**src/rtl/mc_pkg.sv**
```systemverilog
// mc_pkg: shared encodings for the multicycle RV32I controller.
// EXECJALR/EXECLUI states exist only when MC_EXT_OPS_EN is defined.
package mc_pkg;
    typedef enum logic [3:0] {
        FETCH, DECODE, MEMADR, MEMREAD, MEMWB, MEMWRITE,
        EXECR, EXECI, ALUWB, BEQ, JAL
`ifdef MC_EXT_OPS_EN
        , EXECJALR, EXECLUI
`endif
    } state_t;

    localparam logic [1:0] ALUOP_ADD = 2'b00, ALUOP_SUB = 2'b01, ALUOP_FUNCT = 2'b10;
    localparam logic [2:0] IMM_I = 3'b000, IMM_S = 3'b001, IMM_B = 3'b010, IMM_J = 3'b011, IMM_U = 3'b100;
    localparam logic [1:0] RES_ALUOUT = 2'b00, RES_DATA = 2'b01, RES_ALURESULT = 2'b10;
    localparam logic [1:0] SRCA_PC = 2'b00, SRCA_OLDPC = 2'b01, SRCA_RD1 = 2'b10, SRCA_ZERO = 2'b11;
    localparam logic [1:0] SRCB_RD2 = 2'b00, SRCB_IMM = 2'b01, SRCB_FOUR = 2'b10;
    localparam logic [2:0] ALU_ADD = 3'b000, ALU_SUB = 3'b001, ALU_AND = 3'b010, ALU_OR = 3'b011, ALU_SLT = 3'b101;

    localparam logic [6:0] OP_LW   = 7'b0000011;
    localparam logic [6:0] OP_SW   = 7'b0100011;
    localparam logic [6:0] OP_R    = 7'b0110011;
    localparam logic [6:0] OP_I    = 7'b0010011;
    localparam logic [6:0] OP_BEQ  = 7'b1100011;
    localparam logic [6:0] OP_JAL  = 7'b1101111;
    localparam logic [6:0] OP_JALR = 7'b1100111;
    localparam logic [6:0] OP_LUI  = 7'b0110111;
endpackage

```
**src/rtl/alu_decoder.sv**
```systemverilog
// alu_decoder: maps ALUOp plus funct fields to the ALU operation code.
module alu_decoder
    import mc_pkg::*;
(
    input  logic [1:0] alu_op,
    input  logic [2:0] funct3,
    input  logic       funct7b5,
    input  logic       op5,
    output logic [2:0] alu_control
);
    // sub only for R-type (op5 set); addi with funct7b5 set stays an add
    always_comb begin
        alu_control = alu_op == ALUOP_ADD ? ALU_ADD :
                      alu_op == ALUOP_SUB ? ALU_SUB :
                      funct3 == 3'b000    ? (funct7b5 & op5 ? ALU_SUB : ALU_ADD) :
                      funct3 == 3'b010    ? ALU_SLT :
                      funct3 == 3'b110    ? ALU_OR :
                      funct3 == 3'b111    ? ALU_AND : ALU_ADD;
    end
endmodule

```
**src/rtl/multicycle_controller.sv**
```systemverilog
// multicycle_controller: Moore sequencing FSM for the multicycle RV32I core.
// Define MC_EXT_OPS_EN to support jalr and lui; otherwise they retire as no-ops.
module multicycle_controller
    import mc_pkg::*;
(
    input  logic       clk,
    input  logic       reset,
    input  logic [6:0] op,
    input  logic [2:0] funct3,
    input  logic       funct7b5,
    input  logic       Zero,
    output logic       PCWrite,
    output logic       AdrSrc,
    output logic       MemWrite,
    output logic       IRWrite,
    output logic       RegWrite,
    output logic [1:0] ResultSrc,
    output logic [1:0] ALUSrcA,
    output logic [1:0] ALUSrcB,
    output logic [2:0] ALUControl,
    output logic [2:0] ImmSrc
);
    state_t state, state_next;
    logic [1:0] alu_op;
    logic pc_update, branch, mem_write, ir_write, reg_write;

    always_ff @(posedge clk or posedge reset) begin
        if (reset) state <= FETCH;
        else state <= state_next;
    end

    always_comb begin
        state_next = FETCH;
        case (state)
            FETCH:    state_next = DECODE;
            DECODE:
                case (op)
                    OP_LW, OP_SW: state_next = MEMADR;
                    OP_R:         state_next = EXECR;
                    OP_I:         state_next = EXECI;
                    OP_BEQ:       state_next = BEQ;
                    OP_JAL:       state_next = JAL;
`ifdef MC_EXT_OPS_EN
                    OP_JALR:      state_next = EXECJALR;
                    OP_LUI:       state_next = EXECLUI;
`endif
                    default:      state_next = FETCH;
                endcase
            MEMADR:   state_next = op == OP_LW ? MEMREAD : MEMWRITE;
            MEMREAD:  state_next = MEMWB;
            EXECR:    state_next = ALUWB;
            EXECI:    state_next = ALUWB;
            JAL:      state_next = ALUWB;
`ifdef MC_EXT_OPS_EN
            EXECJALR: state_next = JAL;
            EXECLUI:  state_next = ALUWB;
`endif
            default:  state_next = FETCH;
        endcase
    end

    always_comb begin
        {AdrSrc, mem_write, ir_write, reg_write, pc_update, branch} = 6'b0;
        ResultSrc = RES_ALUOUT;
        ALUSrcA = SRCA_PC;
        ALUSrcB = SRCB_RD2;
        alu_op = ALUOP_ADD;
        case (state)
            FETCH: begin
                ir_write = 1'b1;
                pc_update = 1'b1;
                ALUSrcB = SRCB_FOUR;
                ResultSrc = RES_ALURESULT;
            end
            DECODE: begin
                ALUSrcA = SRCA_OLDPC;
                ALUSrcB = SRCB_IMM;
            end
            MEMADR: begin
                ALUSrcA = SRCA_RD1;
                ALUSrcB = SRCB_IMM;
            end
            MEMREAD:  AdrSrc = 1'b1;
            MEMWB: begin
                ResultSrc = RES_DATA;
                reg_write = 1'b1;
            end
            MEMWRITE: {AdrSrc, mem_write} = 2'b11;
            EXECR: begin
                ALUSrcA = SRCA_RD1;
                alu_op = ALUOP_FUNCT;
            end
            EXECI: begin
                ALUSrcA = SRCA_RD1;
                ALUSrcB = SRCB_IMM;
                alu_op = ALUOP_FUNCT;
            end
            ALUWB:    reg_write = 1'b1;
            BEQ: begin
                ALUSrcA = SRCA_RD1;
                alu_op = ALUOP_SUB;
                branch = 1'b1;
            end
            JAL: begin
                ALUSrcA = SRCA_OLDPC;
                ALUSrcB = SRCB_FOUR;
                pc_update = 1'b1;
            end
`ifdef MC_EXT_OPS_EN
            EXECJALR: begin
                ALUSrcA = SRCA_RD1;
                ALUSrcB = SRCB_IMM;
            end
            EXECLUI: begin
                ALUSrcA = SRCA_ZERO;
                ALUSrcB = SRCB_IMM;
            end
`endif
            default: ;
        endcase
    end

    // reset parks the FSM in FETCH, so the write strobes must be suppressed here
    assign PCWrite  = ~reset & (pc_update | (branch & Zero));
    assign MemWrite = ~reset & mem_write;
    assign IRWrite  = ~reset & ir_write;
    assign RegWrite = ~reset & reg_write;

    always_comb begin
        ImmSrc = op == OP_SW  ? IMM_S :
                 op == OP_BEQ ? IMM_B :
                 op == OP_JAL ? IMM_J :
`ifdef MC_EXT_OPS_EN
                 op == OP_LUI ? IMM_U :
`endif
                 IMM_I;
    end

    alu_decoder u_alu_decoder (
        .alu_op(alu_op),
        .funct3(funct3),
        .funct7b5(funct7b5),
        .op5(op[5]),
        .alu_control(ALUControl)
    );
endmodule

```
**config.mk**
```make
export PLATFORM = asap7
export DESIGN_NAME = multicycle_controller
export DESIGN_NICKNAME = d
export VERILOG_FILES = /design/src/rtl/mc_pkg.sv /design/src/rtl/alu_decoder.sv /design/src/rtl/multicycle_controller.sv
export SDC_FILE = /design/constraint.sdc
export NUM_CORES = 1
export LEC_CHECK = 0
export BUFFER_PORTS_ARGS = -buffer_cell BUFx2_ASAP7_75t_R
export CORE_ASPECT_RATIO = 1.1
export CORE_MARGIN = 1
export CORE_UTILIZATION = 47
export CORNER = WC
export DETAILED_ROUTE_END_ITERATION = 16
export GPL_ROUTABILITY_DRIVEN = 0
export PLACE_DENSITY = 0.86
export SETUP_SLACK_MARGIN = 10.0
export SLEW_MARGIN = 40
export SYNTH_ARGS = -nofsm -noshare
export SYNTH_HDL_FRONTEND = slang
export SYNTH_HIERARCHICAL = 1
export SYNTH_MINIMUM_KEEP_SIZE = 0
export SYNTH_SLANG_ARGS = --single-unit
```
**constraint.sdc**
```tcl
# times in ps, capacitances in fF
create_clock -name clk -period 370 [get_ports clk]
set_input_delay 37 -clock clk [delete_from_list [all_inputs] [get_ports clk]]
set_output_delay 37 -clock clk [all_outputs]
set_load 10 [all_outputs]
```
==> impl_metrics.yaml, run 1 <==
pwr:
  ir_drop_mv: 3.34
  p_leak_nw: 225
  p_total_mw: 0.113
  p_per_area_nw_per_um2: 8360
die:
  chipHeight_um: 6.50
  io_pins: 31
  rows: 16
  core_um2: 17.5
  initial_utilization_pct: 49.5
  die_w_um: 6.09
  die_area_um2: 39.6
yosys:
  synthAdderAreaFrac_pct: 0
  synth-seq-cells: 4
  yosys-top-cells-count: "15 x AND3x1, 9 x INVx1, 7 x AND2x2"
  synth_cells: 82
  synth_compound_gate_area_share_pct: 17.5
  ys_seq_area_share_pct: 17.5
  post-synth-top-area-cell: "DFFASRHQNx1"
  synth-simple-area-share_pct: 42.9
  synth-async-reset-ratio_pct: 100
  yosys_warnings: 33
  synth_comb_area_leader: "simple AND/OR/NAND/NOR gates"
  synth_xor_area_share_pct: 3.70
  yosysMostFrequentCell: "AND3x1"
  syn_avg_cell_area_um2: 0.106
  synthesis.area_um2: 8.66
  synth.area.top_cells: "DFFASRHQNx1 18%, AND3x1 15%, AND2x2 7.1%"
  ys.flop_type: "DFFASRHQNx1"
  ys_types: 26
  synth_top_area_share_pct: 17.5
setup_path:
  cp_slowest_cell: "DFFASRHQNx1"
  r2r_start: "state[3]$_DFF_PP0_"
  reg2reg_depth: 5
  end_kind: "primary output"
  startpoint_type: "register"
  crit_path_max_fanout: 8
  slowest_delay_ps: 126
  worstPathRequired_ps: 333
  crit_chain: "AND2x2 -> OA211x2 -> AO21x1 -> AND2x4 -> BUFx12f"
  critPathLaunch: "state[3]$_DFF_PP0_"
  cp-endpoint: "PCWrite"
  r2r_slack_ps: 18
  crit_type: "reg2out"
  r2r-end: "state[0]$_DFF_PP0_"
  arrival_ps: 378
  crit_family: "flip-flops"
  path_buf_inv: 1
  cp.depth: 5
timing:
  fmax_ghz: 2.41
  rsz0062_at_grt: "yes"
  worst_slew_pin_slew_ps: 99.9
  worst_slack_ps: -45.4
  finalSetupViolations: 10
  skew_ps: 2.50
  period_minus_slack_ps: 415
  hold_viol_final: 0
  maxSlewHeadroom_pct: 68.8
  fin_crit_sh_pct: 112
  drv_slew: 0
placement:
  place_area_um2: 11.7
  hpwl_um: 165
  dp_slack_ps: -8.74
  io_buffers: 29
final_layout:
  final_nets: 135
  regMostFlops: "state"
  fin_util_pct: 77.4
  fin_area_um2: 13.5
  top_regs: "state x4"
  largest_reg_flops: 4
  num_antenna_cells: 0
  drive_above_1_share_pct: 63.0
  syn2layout_area_growth_pct: 56.4
cts:
  path_clk_slew_ps: 16
  clockRootBuffer: "BUFx2"
  cts.path.max_buffers: 2
  cts_max_level: 1
  cts_hold_buf: 0
  cts.sinks: 4
  cts_made_buffers: 3
  clock_latency_ps: 51
  cts_tree: "done"
drt:
  viasPerCell: 5.93
  wire_per_inst_um: 1.42
  vias: 896
  post-route-drc-count: 0
  first_iter_violations: 10
  ant_nets: 0
  dr.pass1.iters: 2
  drt-total-wl_um: 215
global_routing:
  grt_pass1_wl_um: 354
  grt_max_degree: 10
  gr-total-overflow: 0
  grtUsageTotal_pct: 7.00
  grt_pass1_vias: 873
status:
  outcome: "complete, but fails checks"
  violations: "negative setup slack"
run:
  max-cap-violations: 0
worst_hold_path:
  min_path_type: "in2async"
layout by cell type (no fill, tap or decap):
cell and instances:
AND2x4 3, XOR2x2 2, AND2x2 6, BUFx2 27, BUFx12f 1, AND5x1 1, OR2x2 2, NAND2x1 1
DFFASRHQNx1 4, BUFx4f 1, AO32x1 2, NOR2x1 3, AND3x4 1, TIEHIx1 4, AO221x2 1, BUFx6f 13
OA211x2 4, BUFx3 2, OA21x2 3, AND4x2 2, INVx1 8, AND5x2 1, TIELOx1 1, INVx2 3
AND3x2 3, AND3x1 12, OR5x1 1, AND4x1 2, OR3x1 1, AO21x1 4
power breakdown:
group / total, mW / switching (mW) / internal, mW / leakage [nW]
logic: 0.0917 / 0.0513 / 0.0402 / 214
clock network: 0.0105 / 0.00418 / 0.00634 / 2.83
registers: 0.0110 / 0.00170 / 0.00928 / 8.03
metrics by stage:
step                cells  TNS, ps  hold slack, ps
finish                151     -278            7.10
global route          151     -367            9.16
CTS                   151     -276            8.26
detailed placement    146    -12.1            66.2
global placement      146    -4.42            65.2
floorplan              85        0            32.0
what timing repair did:
item / CTS / global route
gates resized for setup: 45 / 5
gates cloned: 0 / 0
pin swaps: 10 / 4
endpoints found under the setup margin: 13 / 14
setup buffers: 2 / 1
routing by layer:
| layer | track usage (%) | up-vias | routed length (um) |
|---|---|---|---|
| M7 | 0 | - | 0 |
| M6 | 0 | 0 | 0 |
| M5 | 2.95 | 0 | 7 |
| M4 | 4.23 | 11 | 28 |
| M3 | 14.7 | 68 | 105 |
| M2 | 12.4 | 467 | 74 |
| M1 | - | 350 | - |
worst min path at each step:
stage / from / end / slack [ps] / cells past startpoint
after detailed placement: reset / state[2]$_DFF_PP0_ / 66 / 2
after global placement: reset / state[2]$_DFF_PP0_ / 65 / 2
after CTS: reset / state[0]$_DFF_PP0_ / 8 / 2
after floorplan: reset / state[0]$_DFF_PP0_ / 32 / 1
final: reset / state[0]$_DFF_PP0_ / 7 / 2
after global routing: reset / state[1]$_DFF_PP0_ / 9 / 2
layout make-up:
type	count	area, um2
clock buffer	3	0.219
fill	88	3.95
inverter	11	0.525
multi-input combinational	55	5.93
sequential	4	1.52
tap	32	0.933
tie	5	0.219
timing repair buffer	41	4.20
logic make-up (layout without fill, tap and decap cells):
logic type / count (synthesis) / after routing
xor+xnor: 2 / 2
flops: 4 / 4
simple gates: 39 / 39
other cells: 2 / 5
compound gates: 14 / 14
buf+inv: 21 / 55
Power figures use the tool's default switching activity.
==> run 2, diff against run 1 <==
SKIP_LAST_GASP = 1   (was unset)
==> run 2 against run 1 <==
  * The run still ends with negative setup slack unresolved
  * Sequential cell count unchanged
  * Clock power is essentially flat
  * Setup slack gained 0.42 ps
  * Global-route usage is essentially flat
  * Wire length down 2.3%
  * Register-to-register slack is essentially flat
  * Via count is 6.5% lower
  * Combinational power about the same
  * Cell count unchanged
  * Cell area unchanged
  * Non-clock buffer count unchanged
  * Largest power group unchanged
==> impl_metrics.yaml, run 2 (same netlist as run 1, synthesis figures left out) <==
timing:
  hold_viol_final: 0
  worst_slew_pin_slew_ps: 102
  fin_crit_sh_pct: 112
  maxSlewHeadroom_pct: 68.1
  finalSetupViolations: 10
  rsz0062_at_grt: "yes"
  drv_slew: 0
  fmax_ghz: 2.41
  fin_hold_ws_ps: 7.87
  skew_ps: 2.55
  period_minus_slack_ps: 415
  worst_slack_ps: -45.0
die:
  io_pins: 31
  die_area_um2: 39.6
  chipHeight_um: 6.50
  core_um2: 17.5
  die_w_um: 6.09
  initial_utilization_pct: 49.5
  rows: 16
global_routing:
  gr-total-overflow: 0
  grtUsageTotal_pct: 6.99
  grt_max_degree: 10
  grt_pass1_wl_um: 353
  grt_pass1_vias: 873
setup_path:
  startpoint_type: "register"
  worstPathRequired_ps: 333
  crit_path_max_fanout: 8
  end_kind: "primary output"
  arrival_ps: 378
  crit_type: "reg2out"
drt:
  dr.pass1.iters: 3
  ant_nets: 0
  vias: 838
  first_iter_violations: 10
  viasPerCell: 5.55
  wire_per_inst_um: 1.39
  post-route-drc-count: 0
  drt-total-wl_um: 210
cts:
  cts_tree: "done"
  cts.sinks: 4
  clock_latency_ps: 51
  cts.path.max_buffers: 2
  path_clk_slew_ps: 16
  cts_max_level: 1
  clockRootBuffer: "BUFx2"
  cts_hold_buf: 0
  cts_made_buffers: 3
pwr:
  p_per_area_nw_per_um2: 8340
  p_leak_nw: 225
  ir_drop_mv: 3.35
final_layout:
  final_nets: 135
  fin_util_pct: 77.4
  top_regs: "state x4"
  drive_above_1_share_pct: 63.0
  num_antenna_cells: 0
  layout_commonest_cell: "BUFx2"
  mostFrequentLayoutCells: "27 x BUFx2, 13 x BUFx6f, 12 x AND3x1"
  regMostFlops: "state"
  largest_reg_flops: 4
  fillers: 89
  syn2layout_area_growth_pct: 56.4
worst_hold_path:
  min_path_type: "in2async"
run:
  max-cap-violations: 0
placement:
  hpwl_um: 165
  io_buffers: 29
status:
  violations: "negative setup slack"
  outcome: "complete, but fails checks"
run 2: cell counts in the layout (fill, tap and decap cells not counted):
Identical to the previous run, type by type.
run 2: worst max-delay path, cell delays in order, from the launching register on:
cell         delay, ps
DFFASRHQNx1        126
AND2x2              52
OA211x2             50
AO21x1              37
AND2x4              31
BUFx12f             30
run 2: cell type report:
type,count,area [um2],share of cell area (%)
multi-input combinational,55,5.93,43.8
tap,32,0.933,6.89
tie,5,0.219,1.61
timing repair buffer,41,4.20,31.0
clock buffer,3,0.219,1.61
sequential,4,1.52,11.2
inverter,11,0.525,3.88
run 2: metrics by stage:
stage               worst slack [ps]  power, mW  cell area (um2)  TNS (ps)  instances
finish                         -45.0      0.113             13.5      -275        151
global route                   -53.6      0.116             13.5      -367        151
CTS                            -47.6      0.112             13.4      -276        151
detailed placement             -8.74     0.0863             11.7     -12.1        146
global placement               -4.36     0.0858             11.7     -4.42        146
floorplan                       11.1     0.0758             8.94         0         85
run 2: report_power, final:
group | leakage [nW] | total (mW) | internal [mW] | switching [mW]
Clock | 2.83 | 0.0105 | 0.00635 | 0.00419
Sequential | 8.03 | 0.0110 | 0.00928 | 0.00171
Combinational | 214 | 0.0914 | 0.0402 | 0.0510
run 2: worst paths after layout:
check	startpoint	endpoint	slack (ps)	cells past startpoint
worst min register to register	state[2]$_DFF_PP0_	state[0]$_DFF_PP0_	160	2
max in group asynchronous	reset	state[2]$_DFF_PP0_	336	2
worst min-delay path	reset	state[0]$_DFF_PP0_	8	2
min in group clk	op[3]	state[0]$_DFF_PP0_	60	4
worst max-delay path	state[3]$_DFF_PP0_	PCWrite	-45	5
worst max register to register	state[3]$_DFF_PP0_	state[0]$_DFF_PP0_	18	5
run 2: repair_timing:
action,CTS,global route
setup buffers,2,1
resized for setup,44,6
setup endpoints to repair,13,14
pin swaps,10,4
run 2: per-layer routing:
layer | wire length [um] | GRT usage, % | vias up
M6 | 0 | 0 | 0
M4 | 26 | 4.23 | 11
M1 | - | - | 350
M2 | 73 | 12.3 | 422
M5 | 7 | 2.95 | 0
M3 | 103 | 14.7 | 55
M7 | 0 | 0 | -
==> run 3, diff against run 2 <==
PLACE_DENSITY = 0.9   (was 0.86)
==> run 3 against run 2 <==
  * The run still ends with negative setup slack unresolved
  * Core utilization is 8.0 points higher
  * Clock power down 5%
  * Non-clock buffer count grew 9
  * Wire length increased by 29%
  * Via count rose by 15%
  * Cell count grew 6.0%
  * Combinational power rose by 13%
  * Sequential power barely moved
  * Critical path type unchanged
  * Critical endpoint unchanged
  * Highest routed layer unchanged
==> impl_metrics.yaml, run 3 (same netlist as run 1, synthesis figures left out) <==
placement:
  dpl.cell_count: 146
  hpwl_um: 168
  dp_slack_ps: -6.62
  io_buffers: 29
  place_area_um2: 11.7
drt:
  dr.pass1.iters: 2
  post-route-drc-count: 0
  vias: 961
  ant_nets: 0
  viasPerCell: 6.01
  wire_per_inst_um: 1.69
  first_iter_violations: 27
  drt-total-wl_um: 271
global_routing:
  grt_pass1_wl_um: 385
  grt_pass1_vias: 889
  gr-total-overflow: 0
  grtUsageTotal_pct: 7.74
  grt_max_degree: 10
pwr:
  ir_drop_mv: 3.44
  p_per_area_nw_per_um2: 8280
  p_leak_nw: 263
  p_total_mw: 0.124
timing:
  fmax_ghz: 2.44
  finalSetupViolations: 10
  period_minus_slack_ps: 410
  hold_viol_final: 0
  drv_slew: 0
  rsz0062_at_grt: "yes"
  fin_hold_ws_ps: 10.9
  fin_tns_setup_ps: -203
  maxSlewHeadroom_pct: 68.4
  skew_ps: 1.74
  worst_slack_ps: -39.9
  worst_slew_pin_slew_ps: 101
  fin_crit_sh_pct: 111
status:
  violations: "negative setup slack"
  outcome: "complete, but fails checks"
die:
  io_pins: 31
  chipHeight_um: 6.50
  initial_utilization_pct: 49.5
  die_w_um: 6.09
  die_area_um2: 39.6
  core_um2: 17.5
  rows: 16
setup_path:
  end_kind: "primary output"
  critPathLaunch: "state[1]$_DFF_PP0_"
  worstPathRequired_ps: 333
  crit_chain: "BUFx3 -> NOR2x2 -> OA211x2 -> AO21x1 -> AND2x4 -> BUFx12f"
  cp_slowest_cell: "DFFASRHQNx1"
  crit_path_max_fanout: 5
  r2r_start: "state[0]$_DFF_PP0_"
  arrival_ps: 373
  startpoint_type: "register"
  slowest_delay_ps: 108
  path_buf_inv: 2
  crit_family: "flip-flops"
  crit_type: "reg2out"
final_layout:
  num_antenna_cells: 0
  fin_util_pct: 85.4
  drive_above_1_share_pct: 65.6
  mostFrequentLayoutCells: "25 x BUFx2, 20 x BUFx6f, 13 x AND3x1"
  layout_commonest_cell: "BUFx2"
  top_regs: "state x4"
  final_cells: 160
  syn2layout_area_growth_pct: 72.5
  fin_area_um2: 14.9
  final_nets: 144
  largest_reg_flops: 4
  regMostFlops: "state"
  fillers: 74
run:
  max-cap-violations: 0
cts:
  clockRootBuffer: "BUFx2"
  cts.sinks: 4
  path_clk_slew_ps: 14
  cts_tree: "done"
  cts_max_level: 1
  cts.path.max_buffers: 2
  cts_made_buffers: 3
  clock_latency_ps: 49
worst_hold_path:
  min_path_type: "in2async"
run 3: cell type report:
class	count	area, um2	share of cell area [%]
tie cells	5	0.219	1.46
well taps	32	0.933	6.24
inverters	11	0.525	3.51
multi-input cells	55	6.14	41.1
flip-flops and latches	4	1.52	10.1
repair buffers	50	5.39	36.1
clock buffers	3	0.219	1.46
run 3: path summary, 6_finish.rpt:
kind | endpoint | slack (ps) | depth (start not counted)
worst min register to register | state[0]$_DFF_PP0_ | 161 | 2
worst max register to register | state[0]$_DFF_PP0_ | 17 | 6
min in group clk | state[2]$_DFF_PP0_ | 66 | 3
worst max-delay path | PCWrite | -40 | 6
max in group asynchronous | state[0]$_DFF_PP0_ | 335 | 2
worst min-delay path | state[1]$_DFF_PP0_ | 11 | 2
run 3: what timing repair did:
action | CTS | global route
gates resized for setup | 44 | 21
setup buffers | 5 | 8
setup endpoints to repair | 17 | 17
hold buffers | 0 | 0
pin swaps | 15 | 11
run 3: layer usage:
layer | GRT usage, % | vias up | routed length, um
M7 | 0 | - | 0
M6 | 0 | 0 | 0
M5 | 2.07 | 0 | 12
M4 | 4.67 | 14 | 34
M3 | 17.9 | 71 | 144
M2 | 12.8 | 508 | 79
M1 | - | 368 | -
run 3: power by group:
group / switching (mW) / total [mW] / internal, mW
sequential: 0.00168 / 0.0110 / 0.00928
combinational: 0.0553 / 0.103 / 0.0472
clock: 0.00364 / 0.00998 / 0.00633
total: 0.0606 / 0.124 / 0.0628
